### config.mk
export PLATFORM = ihp-sg13g2
export DESIGN_NAME = i2s_transmitter_flat
export DESIGN_NICKNAME = d
export VERILOG_FILES = /design/src/rtl/i2s_transmitter_if.sv /design/src/rtl/i2s_transmitter.sv /design/src/flat_wrapper.sv
export SDC_FILE = /design/constraint.sdc
export NUM_CORES = 1
export LEC_CHECK = 0
export ABC_CLOCK_PERIOD_IN_PS = 1400
export BUFFER_PORTS_ARGS = -buffer_cell sg13g2_buf_2
export CAP_MARGIN = 25
export CORE_UTILIZATION = 30
export DETAILED_ROUTE_END_ITERATION = 10
export GPL_TIMING_DRIVEN = 0
export PLACE_DENSITY = 0.56
export SLEW_MARGIN = 10
export SYNTH_ARGS = -nofsm -noshare
export SYNTH_HDL_FRONTEND = slang
export SYNTH_SLANG_ARGS = --single-unit
### constraint.sdc
create_clock -name clk -period 1.4 [get_ports clk]
set_clock_uncertainty 0.1 [all_clocks]
set_input_delay 0.28 -clock clk [delete_from_list [all_inputs] [get_ports clk]]
set_output_delay 0.28 -clock clk [all_outputs]
set_load 0.1 [all_outputs]
### src/rtl/i2s_transmitter_if.sv
// Sample-strobe input and I2S serial output bundle for the equalizer's DAC stage.
interface i2s_transmitter_if #(
  parameter int SAMPLE_BITS = 16
);
  logic                          sample_valid;
  logic signed [SAMPLE_BITS-1:0] sample_in;
  logic                          bclk;
  logic                          lrclk;
  logic                          sdata;
  logic                          frame_start;
  logic                          underrun;
  logic                          overrun;

  modport master (
    output sample_valid, sample_in,
    input  bclk, lrclk, sdata, frame_start, underrun, overrun
  );

  modport slave (
    input  sample_valid, sample_in,
    output bclk, lrclk, sdata, frame_start, underrun, overrun
  );
endinterface

### src/rtl/i2s_transmitter.sv
// Serializes one mono equalizer sample per frame as an I2S stereo stream (same word left and right),
// with a one-deep pending buffer between the sample strobe and the frame boundary.
module i2s_transmitter #(
  parameter int SAMPLE_BITS   = 16,
  parameter int SLOT_BITS     = 16,
  parameter int BCLK_HALF_DIV = 1
) (
  input  logic            clk,
  input  logic            rst,
  input  logic            clk_enable,
  i2s_transmitter_if.slave i2s
);

  localparam int FRAME_BITS = 2 * SLOT_BITS;
  localparam int DIV_W      = (BCLK_HALF_DIV > 1) ? $clog2(BCLK_HALF_DIV) : 1;
  localparam int BIT_W      = $clog2(FRAME_BITS);
  localparam logic [DIV_W-1:0] DIV_LAST   = DIV_W'(BCLK_HALF_DIV - 1);
  localparam logic [BIT_W-1:0] BIT_LAST   = BIT_W'(FRAME_BITS - 1);
  localparam logic [BIT_W-1:0] RIGHT_SLOT = BIT_W'(SLOT_BITS);

  typedef enum logic {IDLE, RUN} state_t;

  state_t                        state;
  logic [DIV_W-1:0]              div_cnt;
  logic [BIT_W-1:0]              bit_n;
  logic [FRAME_BITS-1:0]         frame_word;
  logic [FRAME_BITS-1:0]         shift_reg;
  logic signed [SAMPLE_BITS-1:0] pending;
  logic                          pending_vld;

  logic bclk_r, lrclk_r, sdata_r, frame_start_r, underrun_r, overrun_r;

  logic [DIV_W-1:0] div_nxt;
  logic [BIT_W-1:0] bit_nxt;
  logic             bclk_nxt;
  logic             fall;
  logic             load;

  // Sample left-justified in its slot, zero padded, duplicated for both channels.
  function automatic logic [FRAME_BITS-1:0] build_frame(input logic signed [SAMPLE_BITS-1:0] s);
    logic [SLOT_BITS-1:0] slot;
    slot = '0;
    slot[SLOT_BITS-1 -: SAMPLE_BITS] = s;
    return {slot, slot};
  endfunction

  always_comb begin
    div_nxt  = div_cnt + 1'b1;
    bclk_nxt = bclk_r;
    bit_nxt  = bit_n;
    fall     = 1'b0;
    if (div_cnt == DIV_LAST) begin
      div_nxt  = '0;
      bclk_nxt = ~bclk_r;
      if (bclk_r) begin
        fall    = 1'b1;
        bit_nxt = (bit_n == BIT_LAST) ? '0 : bit_n + 1'b1;
      end
    end
    load = fall && (bit_nxt == '0);
  end

  always_ff @(posedge clk) begin
    if (rst) begin
      state         <= IDLE;
      div_cnt       <= '0;
      bit_n         <= '0;
      pending_vld   <= 1'b0;
      bclk_r        <= 1'b0;
      lrclk_r       <= 1'b0;
      sdata_r       <= 1'b0;
      frame_start_r <= 1'b0;
      underrun_r    <= 1'b0;
      overrun_r     <= 1'b0;
    end else if (clk_enable) begin
      frame_start_r <= 1'b0;
      underrun_r    <= 1'b0;
      overrun_r     <= 1'b0;
      case (state)
        IDLE: begin
          if (i2s.sample_valid) begin
            state         <= RUN;
            frame_word    <= build_frame(i2s.sample_in);
            shift_reg     <= build_frame(i2s.sample_in);
            div_cnt       <= '0;
            bit_n         <= '0;
            bclk_r        <= 1'b0;
            lrclk_r       <= 1'b0;
            sdata_r       <= 1'b0;
            frame_start_r <= 1'b1;
            pending_vld   <= 1'b0;
          end
        end
        RUN: begin
          div_cnt <= div_nxt;
          bit_n   <= bit_nxt;
          bclk_r  <= bclk_nxt;
          // Data and word select only move on bclk falling edges; the shifter's MSB
          // reaches F[0] by the wrap, giving the one-bit I2S delay for free.
          if (fall) begin
            lrclk_r   <= (bit_nxt >= RIGHT_SLOT);
            sdata_r   <= shift_reg[FRAME_BITS-1];
            shift_reg <= shift_reg << 1;
          end
          if (load) begin
            frame_start_r <= 1'b1;
            if (pending_vld) begin
              frame_word <= build_frame(pending);
              shift_reg  <= build_frame(pending);
            end else begin
              shift_reg  <= frame_word;
              underrun_r <= 1'b1;
            end
          end
          // A load on the same edge consumes the old pending value, so no overrun then.
          if (i2s.sample_valid) begin
            pending     <= i2s.sample_in;
            pending_vld <= 1'b1;
            overrun_r   <= pending_vld && !load;
          end else if (load) begin
            pending_vld <= 1'b0;
          end
        end
        default: state <= IDLE;
      endcase
    end
  end

  assign i2s.bclk        = bclk_r;
  assign i2s.lrclk       = lrclk_r;
  assign i2s.sdata       = sdata_r;
  assign i2s.frame_start = frame_start_r;
  assign i2s.underrun    = underrun_r;
  assign i2s.overrun     = overrun_r;

endmodule

### src/flat_wrapper.sv
// flat-port wrapper written by rule: the top's interface ports become plain ports
module i2s_transmitter_flat 
#(
  parameter int SAMPLE_BITS   = 16,
  parameter int SLOT_BITS     = 16,
  parameter int BCLK_HALF_DIV = 1
)
  (clk, rst, clk_enable, i2s_sample_valid, i2s_sample_in, i2s_bclk, i2s_lrclk, i2s_sdata, i2s_frame_start, i2s_underrun, i2s_overrun);
  i2s_transmitter_if #(.SAMPLE_BITS(SAMPLE_BITS)) i2s_i ();
  input  logic clk;
  input  logic rst;
  input  logic clk_enable;
  input wire logic [$bits(i2s_i.sample_valid)-1:0] i2s_sample_valid;
  input wire logic [$bits(i2s_i.sample_in)-1:0] i2s_sample_in;
  output wire logic [$bits(i2s_i.bclk)-1:0] i2s_bclk;
  output wire logic [$bits(i2s_i.lrclk)-1:0] i2s_lrclk;
  output wire logic [$bits(i2s_i.sdata)-1:0] i2s_sdata;
  output wire logic [$bits(i2s_i.frame_start)-1:0] i2s_frame_start;
  output wire logic [$bits(i2s_i.underrun)-1:0] i2s_underrun;
  output wire logic [$bits(i2s_i.overrun)-1:0] i2s_overrun;
  assign i2s_i.sample_valid = i2s_sample_valid;
  assign i2s_i.sample_in = i2s_sample_in;
  assign i2s_bclk = i2s_i.bclk;
  assign i2s_lrclk = i2s_i.lrclk;
  assign i2s_sdata = i2s_i.sdata;
  assign i2s_frame_start = i2s_i.frame_start;
  assign i2s_underrun = i2s_i.underrun;
  assign i2s_overrun = i2s_i.overrun;
  i2s_transmitter #(.SAMPLE_BITS(SAMPLE_BITS), .SLOT_BITS(SLOT_BITS), .BCLK_HALF_DIV(BCLK_HALF_DIV)) u_core (.clk(clk), .rst(rst), .clk_enable(clk_enable), .i2s(i2s_i));
endmodule
==> results of run 1 <==
[area by class of cell]
type / count / share of cell area [%]
inverters: 33 / 1.63
flip-flops and latches: 93 / 41.4
plain buffers: 46 / 6.66
clock buffers: 29 / 7.59
clock inverters: 3 / 0.148
repair buffers: 64 / 6.52
tie cells: 93 / 6.12
multi-input cells: 336 / 29.9
[what timing repair did]
item | CTS | global route
pin swaps | 1 | 9
setup buffers | 1 | 0
setup endpoints to repair | 68 | 74
resized for setup | 28 | 27
[worst max-delay path, stage by stage, from the launching register on]
cell             delay, ps
sg13g2_dfrbpq_2        190
sg13g2_buf_4           100
sg13g2_buf_8            80
sg13g2_mux2_2          110
sg13g2_nand2_2          60
sg13g2_buf_8           100
sg13g2_buf_8            80
sg13g2_buf_4           100
sg13g2_buf_8            80
sg13g2_buf_8            90
sg13g2_o21ai_1         110
[through the flow]
stage / hold slack, ps / util (%) / instances / power (uW) / TNS, ps
3_5_place_dp: 185 / 35.1 / 664 / 5340 / -17790
5_1_grt: 54.1 / 38.9 / 697 / 8330 / 0
3_3_place_gp: 180 / 34.1 / 625 / 5260 / 0
4_1_cts: 57.6 / 38.5 / 697 / 8040 / 0
6_report: 80.2 / 38.9 / 697 / 8030 / 0
2_1_floorplan: 170 / - / 601 / 5060 / 0
[cell families (layout without fill, tap and decap cells)]
family	after synthesis	after routing	share of synthesized area, %
AO/OA/AOI/OAI	147	147	15.9
XOR/XNOR	1	1	0.165
buffers and inverters	79	175	10.4
flip-flops	93	93	51.9
multiplexers	18	18	3.74
other	1	93	0.0827
AND/OR/NAND/NOR	170	170	17.8
[layer usage]
metal / vias to the layer above / wire length, um / GRT usage (%)
Metal1: 2108 / - / -
Metal2: 1985 / 10600 / 16.7
Metal3: 131 / 8320 / 9.95
Metal4: 0 / 908 / 0.272
Metal5: - / 0 / 0
[Yosys cell counts]
| master | count | area [sq um] |
|---|---|---|
| sg13g2_a21o_2 | 1 | 14.5 |
| sg13g2_and3_1 | 2 | 25.4 |
| sg13g2_inv_1 | 33 | 180 |
| sg13g2_buf_1 | 8 | 58.1 |
| sg13g2_mux2_1 | 17 | 308 |
| sg13g2_nand2b_1 | 37 | 336 |
| sg13g2_nor2b_1 | 4 | 36.3 |
| sg13g2_nand2_2 | 1 | 10.9 |
| sg13g2_or2_2 | 15 | 163 |
| sg13g2_a21oi_1 | 38 | 345 |
| sg13g2_nand3_1 | 67 | 608 |
| sg13g2_nand4_1 | 3 | 32.7 |
| sg13g2_a22oi_1 | 34 | 369 |
| sg13g2_mux2_2 | 1 | 20.0 |
| sg13g2_xor2_1 | 1 | 14.5 |
| sg13g2_and2_1 | 2 | 18.1 |
| sg13g2_and3_2 | 1 | 12.7 |
| sg13g2_buf_4 | 17 | 247 |
| sg13g2_dfrbpq_1 | 93 | 4560 |
| sg13g2_nor2_1 | 3 | 21.8 |
| sg13g2_or2_1 | 1 | 9.07 |
| sg13g2_o21ai_1 | 74 | 671 |
| sg13g2_nand3b_1 | 6 | 76.2 |
| sg13g2_buf_2 | 9 | 81.6 |
| sg13g2_buf_8 | 9 | 212 |
| sg13g2_tiehi | 1 | 7.26 |
| sg13g2_nand2_1 | 25 | 181 |
| sg13g2_nor3_1 | 3 | 27.2 |
| sg13g2_buf_16 | 3 | 136 |
[path summary, 6_finish.rpt]
kind                                             from                    end  slack (ps)  cells after the start
worst min register to register  u_core.frame_word[18]  u_core.frame_word[18]         190                      2
worst max-delay path                  u_core.i2s.bclk  u_core.frame_word[23]          60                     10
worst max register to register        u_core.i2s.bclk  u_core.frame_word[23]          60                     10
worst min-delay path                              rst     u_core.pending_vld          80                      3
[power groups by stage]
stage	sequential, uW	combinational, uW	clock [uW]
6_report	4480	886	2670
5_1_grt	4510	986	2830
4_1_cts	4480	857	2700
3_5_place_dp	4510	832	0
3_3_place_gp	4490	772	0
2_1_floorplan	4450	605	0
==> impl_metrics.yaml, run 1 <==
grt:
  pin_count_of_the_biggest_net_entering_global_routing: 17
  groute.usage.overall_pct: 6.55
  grt_remaining_overflow: 0
  number_of_antenna_violations_at_the_first_check_in_global_routing: 0
  vias_in_the_first_global_route: 4317
  global_route_wire_length_before_repair_um: 30800
floorplanning:
  std_cell_rows: 44
  design.die.area_sq_um: 42500
  initial_core_util_pct: 31.0
  floorplan.die.width_um: 206
  n_tap_cell: 0
  die_h_um: 206
  core_area_sq_um: 28300
  top_level_ports: 26
synthesis:
  mappedNetlistArea_sq_um: 8780
  synth.yosys.warnings: 1
  synth-seq-area-share_pct: 51.9
  post_synth.cell_area_avg_sq_um: 17.2
  post_synth_num_cell_types: 29
  synthCells: 509
  ys_ff_latch: 93
timing:
  final_critical_path_setup_slack_ps: 63.1
  worst_slew_pin_slew_ps: 231
  final.period_utilization_pct: 95.5
  drv_fanout: 1
  grt_setup_unrepaired: "no"
  hold_viol_final: 0
  achievable-frequency_ghz: 0.748
  timing.final.setup_violations: 0
  slew_headroom_pct: 90.8
  fin_crit_ps: 1340
  total_count_of_max_transition_violations_in_the_final_report: 0
cts:
  numCtsBuffers: 17
  ctsHoldBuffers: 0
  ctsHtreeMaxLevel: 4
  tritoncts_num_sinks: 93
  cts.root.buffer_cell: "sg13g2_buf_8"
  tritoncts: "built"
  ctsLongestPathBuffers: 2
  clkSlewWorstSetupHoldPaths_ps: 30
  clock_latency_ps: 300
status:
  violations_in_the_final_reports: "max-fanout violations"
  status: "finished, violations left"
pwr:
  power_density_nw_per_um2: 729
  max-vdd-ir-drop_mv: 27.1
  power_leakage_uw: 1.16
  switching_power_uw: 1520
  clockPowerShare_pct: 33.2
  power.sequential.fraction_pct: 55.7
  internal-power_uw: 6510
  comb_power_share_pct: 11.0
  power.share.switching_pct: 18.9
cells_and_area:
  net_count_reported_at_finish: 704
  design_area_sq_um: 11000
  most_frequent_standard_cell_in_the_layout_excluding_fill_and_tap_cells: "sg13g2_tiehi"
  n_fill_cell: 1760
  insertedDiodeCount: 0
  layout_common_cells: "93 x sg13g2_tiehi, 89 x sg13g2_dfrbpq_1, 74 x sg13g2_o21ai_1, 67 x sg13g2_nand3_1, 42 x sg13g2_buf_2"
  seqCellArea_sq_um: 4560
  drive_above_1_share_pct: 18.5
  syn2layout_area_growth_pct: 25.6
  multi_input_comb_area_sq_um: 3300
placement:
  gpl.final_weighted_congestion: 0.449
  hpwlAfterDp_um: 15400
  detailedPlace.worstSlack_ps: -339
  detailed_place.area_sq_um: 9950
  port_buffers: 24
routing:
  drcViolationCount: 0
  post_drt_wl_per_cell_um: 28.4
  first_pass_iters: 5
  antenna_left: 0
  viasPerCell: 6.06
  detailroute.via_count: 4224
  total_length_of_routed_wires_um: 19800
  drtIter0Drc: 277
setup_path:
  timing.setup.critical_path_class: "register to register"
  critPathArrivalTime_ps: 1390
  setup.worst_path.start_class: "register"
  crit_required_ps: 1460
  worstPathMaxFanout: 8
  timing.critical_path.to_type: "register"
hold_path:
  hp-class: "input port to register"
job:
  drv.max_cap_violation_count: 0
No activity file was read; power rests on OpenSTA's default activity.
==> run 2: changes to the inputs <==
ABC_CLOCK_PERIOD_IN_PS = 1150   (was 1400)
CTS_BUF_LIST = sg13g2_buf_16   (was unset)
PLACE_DENSITY = 0.57   (was 0.56)
clock period = 1.15 ns   (was 1.4 ns; I/O delays follow)
==> impl_metrics.yaml, run 2 (synthesized netlist as in run 1, its figures left out) <==
floorplanning:
  floorplan.die.width_um: 206
  initial_core_util_pct: 31.0
  design.die.area_sq_um: 42500
  n_tap_cell: 0
  std_cell_rows: 44
  core_area_sq_um: 28300
  top_level_ports: 26
  die_h_um: 206
placement:
  gpl.final_weighted_congestion: 0.463
  detailedPlace.worstSlack_ps: -704
  hpwlAfterDp_um: 15200
  port_buffers: 24
grt:
  global_route_wire_length_before_repair_um: 30300
  pin_count_of_the_biggest_net_entering_global_routing: 17
  number_of_antenna_violations_at_the_first_check_in_global_routing: 0
  groute.usage.overall_pct: 6.44
  grt_remaining_overflow: 0
  vias_in_the_first_global_route: 4216
timing:
  grt_setup_unrepaired: "yes"
  fin_crit_ps: 1250
  hold_viol_final: 0
  drv_fanout: 1
  worst_slew_pin_slew_ps: 217
  total_count_of_max_transition_violations_in_the_final_report: 0
  achievable-frequency_ghz: 0.802
  slew_headroom_pct: 91.4
  timing.final.setup_violations: 61
  final.period_utilization_pct: 108
  final_critical_path_setup_slack_ps: -96.6
pwr:
  max-vdd-ir-drop_mv: 7.81
  power_density_nw_per_um2: 828
  total_power_uw: 9850
  power_leakage_uw: 1.13
job:
  drv.max_cap_violation_count: 0
setup_path:
  most_common_cell_on_crit_path: "sg13g2_buf_16"
  timing.critical_path.slowest_cell_delay_ps: 180
  timing.setup.critical_path_class: "register to register"
  regToRegStartpoint: "u_core.state"
  worstPathMaxFanout: 8
  crit_path_start: "u_core.state"
  crit-reg2reg-capture: "u_core.frame_word[21]"
  critPathArrivalTime_ps: 1220
  setup.worst_path.start_class: "register"
  worst-r2r-setup-slack_ps: -100
  r2r.worst_path.cells: 9
  worst_path_max_delay_cell: "sg13g2_dfrbpq_1"
  timing.critical_path.to_type: "register"
  crit_required_ps: 1120
  worstPathCellList: "buf_8 > mux2_2 > nand2_2 > buf_8 > buf_16 > buf_16 > buf_16 > buf_16 > o21ai_1"
status:
  status: "finished, violations left"
  violations_in_the_final_reports: "max-fanout violations, negative setup slack"
cts:
  ctsLongestPathBuffers: 2
  ctsHoldBuffers: 0
  numCtsBuffers: 17
  clkSlewWorstSetupHoldPaths_ps: 20
  clock_latency_ps: 220
  tritoncts: "built"
  ctsHtreeMaxLevel: 4
  cts.root.buffer_cell: "sg13g2_buf_16"
  tritoncts_num_sinks: 93
routing:
  detailroute.via_count: 4292
  drcViolationCount: 0
  antenna_left: 0
  first_pass_iters: 4
  total_length_of_routed_wires_um: 20200
  drtIter0Drc: 260
  viasPerCell: 6.07
  post_drt_wl_per_cell_um: 28.5
cells_and_area:
  drive_above_1_share_pct: 20.7
  seqCellArea_sq_um: 4570
  insertedDiodeCount: 0
  most_frequent_standard_cell_in_the_layout_excluding_fill_and_tap_cells: "sg13g2_tiehi"
  net_count_reported_at_finish: 726
  n_fill_cell: 1700
  layout_common_cells: "93 x sg13g2_tiehi, 87 x sg13g2_dfrbpq_1, 74 x sg13g2_o21ai_1, 67 x sg13g2_nand3_1, 37 x sg13g2_nand2b_1"
  multi_input_comb_area_sq_um: 3330
  syn2layout_area_growth_pct: 35.5
hold_path:
  min_path_cells: 2
  hp-class: "input port to register"
  min_to: "u_core.pending[8]"
  timing.hold.worst.start: "i2s_sample_in[8]"
==> run 2: changes by cell type in the layout (fill, tap and decap cells not counted), moves of 4 or more <==
cell            delta
sg13g2_a21oi_1     -4
sg13g2_buf_16     +17
sg13g2_buf_8      +13
sg13g2_buf_4      -10
sg13g2_buf_2      -10
sg13g2_a21oi_2     +4
==> run 2: how the worst max path moves through the flow <==
stage	endpoint	slack (ps)	depth (start not counted)
floorplan	u_core.frame_word[10]	-50	6
global placement	u_core.pending[11]	-130	6
detailed placement	u_core.shift_reg[26]	-700	10
CTS	u_core.shift_reg[26]	-130	10
global route	u_core.frame_word[16]	-160	7
finish	u_core.frame_word[21]	-100	9
==> run 2: area by class of cell <==
type	count	share of cell area (%)
Sequential cell	93	38.4
Multi-Input combinational cell	336	28.0
Timing Repair Buffer	88	11.6
Buffer	44	8.22
Clock buffer	17	6.48
Tie cell	93	5.67
Inverter	33	1.51
Clock inverter	3	0.137
==> run 2: worst max-delay path: cells and delay by family, from the launching register on <==
family	cells	cell delay (ps)
buf+inv	6	500
mux	1	150
simple gates	1	60
compound gates	1	120
flops	1	180
==> run 2: metal layers <==
metal | wire [um] | GRT usage [%] | vias up
Metal5 | 44 | 0 | -
Metal4 | 859 | 0.0732 | 12
Metal3 | 8940 | 10.3 | 141
Metal2 | 10300 | 16.0 | 1990
Metal1 | - | - | 2149
==> run 2: repair_timing <==
action | CTS | global route
gates resized for setup | 112 | 22
setup buffers | 14 | 12
endpoints found under the setup margin | 81 | 71
pin swaps | 54 | 35
==> run 2: through the flow <==
| step | hold WS (ps) | TNS [ps] | util, % | std cells | cell area [sq um] |
|---|---|---|---|---|---|
| floorplan | 170 | -2950 | - | 601 | 9540 |
| global placement | 182 | -2900 | 34.4 | 625 | 9760 |
| detailed placement | 185 | -37840 | 35.4 | 664 | 10000 |
| CTS | 87.9 | -5540 | 41.4 | 698 | 11700 |
| global route | 77.9 | -6870 | 42.0 | 707 | 11900 |
| finish | 113 | -2540 | 42.0 | 707 | 11900 |
==> run 2: report_power, final <==
part	switching [uW]	internal [uW]
registers	239	5230
clock network	1010	2140
logic	602	628
total	1850	7990
